[src/rtl/exec_core.sv]
// exec_core: single-cycle 8-bit execution core.
// It has four 8-bit registers (R3 is the stack pointer) and an 8-bit data memory.
// An instruction presented with instr_valid retires on the next rising edge.
module exec_core #(
  parameter int unsigned MEM_DEPTH = 256,
  parameter logic [7:0]  SP_INIT   = 8'hFF
) (
  input  logic       clk,
  input  logic       rst,
  input  logic       instr_valid,
  input  logic [7:0] instruction,
  input  logic [7:0] pc,
  output logic [7:0] next_pc,
  output logic       done,
  output logic       overflow,
  output logic       halted,
  input  logic [1:0] dbg_addr,
  output logic [7:0] dbg_data
);

  localparam int unsigned AW = (MEM_DEPTH > 1) ? $clog2(MEM_DEPTH) : 1;

  typedef enum logic [3:0] {
    OP_NOP  = 4'h0,
    OP_ADD  = 4'h1,
    OP_SUB  = 4'h2,
    OP_AND  = 4'h3,
    OP_OR   = 4'h4,
    OP_SLT  = 4'h5,
    OP_ADDI = 4'h6,
    OP_SLL  = 4'h7,
    OP_J    = 4'h8,
    OP_JAL  = 4'h9,
    OP_LW   = 4'hA,
    OP_SW   = 4'hB,
    OP_BEQ  = 4'hC,
    OP_BNE  = 4'hD,
    OP_RET  = 4'hE,
    OP_HALT = 4'hF
  } opcode_t;

  logic [7:0] regs [4];
  logic [7:0] mem  [MEM_DEPTH];

  // Byte addresses wrap onto the memory depth.
  function automatic logic [AW-1:0] mem_idx(input logic [7:0] addr);
    return AW'({24'd0, addr} % MEM_DEPTH);
  endfunction

  opcode_t    op;
  logic [1:0] ra, rb;
  logic [7:0] a, b, imm4, imm2, pc_inc, sp, sp_dec, sp_inc;
  logic       exec;

  assign op       = opcode_t'(instruction[7:4]);
  assign ra       = instruction[3:2];
  assign rb       = instruction[1:0];
  assign a        = regs[ra];
  assign b        = regs[rb];
  assign imm4     = {{4{instruction[3]}}, instruction[3:0]};
  assign imm2     = {{6{instruction[1]}}, instruction[1:0]};
  assign pc_inc   = pc + 8'd1;
  assign sp       = regs[3];
  assign sp_dec   = sp - 8'd1;
  assign sp_inc   = sp + 8'd1;
  assign exec     = instr_valid && !halted;
  assign dbg_data = regs[dbg_addr];

  logic       rf_we, mem_we, ov, halt_set;
  logic [1:0] rf_waddr;
  logic [7:0] rf_wdata, mem_waddr, mem_wdata, npc, sum, diff, isum;

  // Decode and execute: produce the write-back, memory write, next PC and overflow.
  always_comb begin
    rf_we     = 1'b0;
    rf_waddr  = ra;
    rf_wdata  = '0;
    mem_we    = 1'b0;
    mem_waddr = '0;
    mem_wdata = '0;
    npc       = pc_inc;
    ov        = 1'b0;
    halt_set  = 1'b0;
    sum       = a + b;
    diff      = a - b;
    isum      = a + imm2;
    case (op)
      OP_NOP: ;
      OP_ADD: begin
        rf_we    = 1'b1;
        rf_wdata = sum;
        ov       = (a[7] == b[7]) && (sum[7] != a[7]);
      end
      OP_SUB: begin
        rf_we    = 1'b1;
        rf_wdata = diff;
        ov       = (a[7] != b[7]) && (diff[7] != a[7]);
      end
      OP_AND: begin
        rf_we    = 1'b1;
        rf_wdata = a & b;
      end
      OP_OR: begin
        rf_we    = 1'b1;
        rf_wdata = a | b;
      end
      OP_SLT: begin
        rf_we    = 1'b1;
        rf_wdata = ($signed(a) < $signed(b)) ? 8'd1 : 8'd0;
      end
      OP_ADDI: begin
        rf_we    = 1'b1;
        rf_wdata = isum;
        ov       = (a[7] == imm2[7]) && (isum[7] != a[7]);
      end
      OP_SLL: begin
        rf_we    = 1'b1;
        rf_wdata = a << b[2:0];
      end
      OP_J: npc = pc_inc + imm4;
      OP_JAL: begin
        mem_we    = 1'b1;
        mem_waddr = sp;
        mem_wdata = pc_inc;
        rf_we     = 1'b1;
        rf_waddr  = 2'd3;
        rf_wdata  = sp_dec;
        npc       = pc_inc + imm4;
      end
      OP_LW: begin
        rf_we    = 1'b1;
        rf_wdata = mem[mem_idx(b)];
      end
      OP_SW: begin
        mem_we    = 1'b1;
        mem_waddr = b;
        mem_wdata = a;
      end
      OP_BEQ: if (a == b) npc = pc_inc + regs[0];
      OP_BNE: if (a != b) npc = pc_inc + regs[0];
      OP_RET: begin
        rf_we    = 1'b1;
        rf_waddr = 2'd3;
        rf_wdata = sp_inc;
        npc      = mem[mem_idx(sp_inc)];
      end
      OP_HALT: halt_set = 1'b1;
      default: ;
    endcase
  end

  // Architectural state: register file, PC result, status flags.
  always_ff @(posedge clk) begin
    if (rst) begin
      regs[0]  <= '0;
      regs[1]  <= '0;
      regs[2]  <= '0;
      regs[3]  <= SP_INIT;
      next_pc  <= '0;
      done     <= 1'b0;
      overflow <= 1'b0;
      halted   <= 1'b0;
    end else if (exec) begin
      if (rf_we) regs[rf_waddr] <= rf_wdata;
      next_pc  <= npc;
      done     <= 1'b1;
      overflow <= ov;
      if (halt_set) halted <= 1'b1;
    end else begin
      done <= 1'b0;
    end
  end

  // Data memory write port; reset discards the instruction but leaves contents intact.
  always_ff @(posedge clk) begin
    if (!rst && exec && mem_we) mem[mem_idx(mem_waddr)] <= mem_wdata;
  end

endmodule

[config.mk]
export PLATFORM = ihp-sg13g2
export DESIGN_NAME = exec_core
export DESIGN_NICKNAME = d
export VERILOG_FILES = /design/src/rtl/exec_core.sv
export SDC_FILE = /design/constraint.sdc
export NUM_CORES = 2
export LEC_CHECK = 0
export ABC_AREA = 1
export BUFFER_PORTS_ARGS = -buffer_cell sg13g2_buf_2
export CORE_ASPECT_RATIO = 0.9
export CORE_MARGIN = 22
export CORE_UTILIZATION = 55
export DETAILED_ROUTE_END_ITERATION = 12
export HOLD_SLACK_MARGIN = 0.03
export PLACE_DENSITY = 0.73
export SLEW_MARGIN = 20
export SYNTH_ARGS = -nofsm -noshare
export SYNTH_HDL_FRONTEND = slang
export SYNTH_SLANG_ARGS = --single-unit
[constraint.sdc]
create_clock -name clk -period 3.45 [get_ports clk]
set_clock_uncertainty 0.2 [all_clocks]
set_input_delay 0.345 -clock clk [delete_from_list [all_inputs] [get_ports clk]]
set_output_delay 0.345 -clock clk [all_outputs]
set_load 0.05 [all_outputs]
==> metrics.txt <==
Max-Cap Viols=0; Top Usage Layer GRT=Metal2; Final Util=a little over three fifths; routing usage on Metal3=28.31%; Final Slew Violations=0; share of layout cells above drive strength 1=7.755%; max-fanout violation count=2; reg2reg path depth=18; fin crit share=a little over nine tenths; grt Metal2 use=36.92%; dpl hpwl=495.2 mm; post-synthesis mux area share=0.07991%; Final ANT Viol Nets=0; Syn Inst Count=15,430; # setup viols final=0; hold slack=0.09903 ns; Seq/Total Area, Yosys=a little under half; DR WL/cell=33.80 µm; critical-path maximum fanout=8; Crit path required time=3.59 ns; CTS sink cnt=approximately 2,100; GRT Resource Usage Total=between 10% and 20%; initial antenna violation count=5; first-pass GRT wire length=911.4 mm; Fmax=292.9 MHz; tapcells inserted=0; Area contributors post-synth=dfrbpq_1 (45%), o21ai_1 (8.3%), nand3_1 (7.7%); largest family of logic cells by synthesized area=simple AND/OR/NAND/NOR gates; design area=0.2579 mm²; fin nets=between 15,000 and 20,000; syn avg cell area=14.72 µm²; hold path depth=2; Setup CP Type=in -> reg; min-delay worst type=reg -> reg; Worst-Margin Slew=0.6761 ns; vias per cell=6.631; area share of and/or/nand/nor cells after synthesis=22.60%; I/O Buffers=39; placed inst area=0.2414 mm²; initial core utilization=55.13%; DRC=0; die area=0.4714 mm²; distinct cell type count after synthesis=39; Reg2Reg Setup Slack=0.11 ns; Max IR drop VDD=13,010 µV; via count=124,500; PwrDens=approximately 250 mW/mm²; GRT overflow=0; synth cell count leaders=nand2_1 (2,307), dfrbpq_1 (2,091), o21ai_1 (2,089); First-pass DRT Iterations=5; Mapped Area=0.2271 mm²; I/O pin count=40; predominant post-synthesis flop cell=dfrbpq_1; Clock Path Buffers=4; num rows=161; XOR/XNOR Fraction of Synth Area=0.2302%; gpl congestion=0.5735; H-Tree Depth=6; RSZ-0062 raised after global routing=no; Worst setup EP type=flop; largest net degree at the start of global routing=17; Fin Setup TNS=0 ns; Yosys top cell area share=between 40% and 50%; critical path startpoint category=input pin; #FFs+latches synth=2,091; Yosys warning total=1; Core Area=0.4119 mm²; Synth-to-Final Area Change=13.58%; Clock Pin Slew Worst Setup and Hold Paths=0.02 ns; compound-cell area share of the yosys netlist=between 10% and 20%; 1st-iter DRT viols=11,190; cell with the most instances after synthesis=nand2_1; Slew headroom=roughly three quarters; clock period minus final worst setup slack=3.414 ns; GR Util Metal4=roughly 1.9%; root buf cell=buf_16; Die Width=721.3 µm; WL final=634.6 mm; CTS buffer count=343; Worst-Skew Late Latency=0.47 ns; CTS tree=done; biggest area consumer among synthesized cells=dfrbpq_1; status=complete, but fails checks; Final Hold Vio Count=0; die height=653.6 µm; Total Power=65.27 mW; LEAKAGE=10,990 nW; Setup Buffers After CTS=0; vias in the first global route=116,400; Arr. time, crit path=3.56 ns; failing checks=fanout limit
per-layer routing:
layer	routed length [µm]	vias to the layer above
Metal2	268400	57410
Metal1	-	58860
Metal5	5409	-
Metal4	66470	393
Metal3	294300	7837
cells in the final DEF (no fill, tap or decap), types with 12 or more instances in the layout:
cell type / netlist / final
a21o_1: 28 / 28
a21oi_1: 1565 / 1565
a21oi_2: 13 / 13
a221oi_1: 12 / 12
a22oi_1: 919 / 919
and2_1: 64 / 64
buf_1: 303 / 1765
buf_16: 26 / 372
buf_2: 475 / 503
buf_4: 480 / 169
buf_8: 421 / 145
dfrbpq_1: 2091 / 2086
inv_1: 677 / 678
inv_2: 37 / 37
nand2_1: 2307 / 2305
nand2_2: 102 / 104
nand2b_1: 593 / 593
nand3_1: 1934 / 1934
nand3b_1: 20 / 20
nand4_1: 94 / 94
nor2_1: 943 / 943
nor2_2: 76 / 76
nor2b_1: 20 / 20
nor3_1: 45 / 45
o21ai_1: 2089 / 2089
tiehi: 1 / 2091
xnor2_1: 25 / 25
cells by family after synthesis:
| group | count (synthesis) |
|---|---|
| other | 1 |
| AOI/OAI and AO/OA | 4626 |
| xor gates and xnor gates | 36 |
| buffers and inverters | 2434 |
| and+or+nand+nor | 6229 |
| muxes | 10 |
| DFF | 2091 |
sequential cells by signal, summed over array words and instances (netlist names):
register / flops
next_pc: 8
done: 1
overflow: 1
mem: 2048
regs: 32
halted: 1
report_power, final:
group / switching (mW) / total (mW) / internal (mW)
Clock: 7.91 / 23.1 / 15.2
Sequential: 0.0954 / 33.1 / 33.0
Combinational: 6.44 / 9.01 / 2.57
Total: 14.4 / 65.3 / 50.8
path summary, 6_finish.rpt:
kind	startpoint	end
setup reg to reg	regs[3][4]	regs[3][5]
setup / recovery	instruction[0]	regs[3][5]
hold reg to reg	mem[142][0]	mem[142][0]
hold / removal	mem[142][0]	mem[142][0]
critical path, stage by stage:
cell and delay [ns]:
buf_2 0.13, buf_1 0.17, buf_1 0.17, buf_1 0.19, a21oi_1 0.12, o21ai_1 0.06, nand2_1 0.25, buf_8 0.19
inv_2 0.06, buf_8 0.12, buf_2 0.20, buf_1 0.23, nand3_1 0.23, nand3_1 0.19, nand3_1 0.22, nand2_2 0.11
nand2_2 0.10, nand3_1 0.16, nand2_2 0.15, nand2_2 0.06, nand2_1 0.07
cell type report:
class | instances | area (µm²)
diodes | 1 | 5.443
clock buffers | 361 | 16380
clock inverters | 2 | 16.33
fillers | 21550 | 154000
inverters | 729 | 4168
multi-input cells | 10900 | 95890
flip-flops and latches | 2091 | 102400
tie cells | 2091 | 15180
repair buffers | 2599 | 23840
stage by stage:
stage	std cells	setup WS [ns]
after floorplan	17520	1.234
final	18780	0.03555
after CTS	18780	0.004499
after global placement	18410	-0.3781
after detailed placement	18410	-0.4513
after global routing	18770	0.003261
repair_timing:
item                       CTS  global route
resized for setup            0            15
hold endpoints to repair    35             0
setup endpoints to repair    1            25
cloned                       0             0
pin swaps                    3            11
hold buffers                 6             0
(Power assumes the default switching activity.)
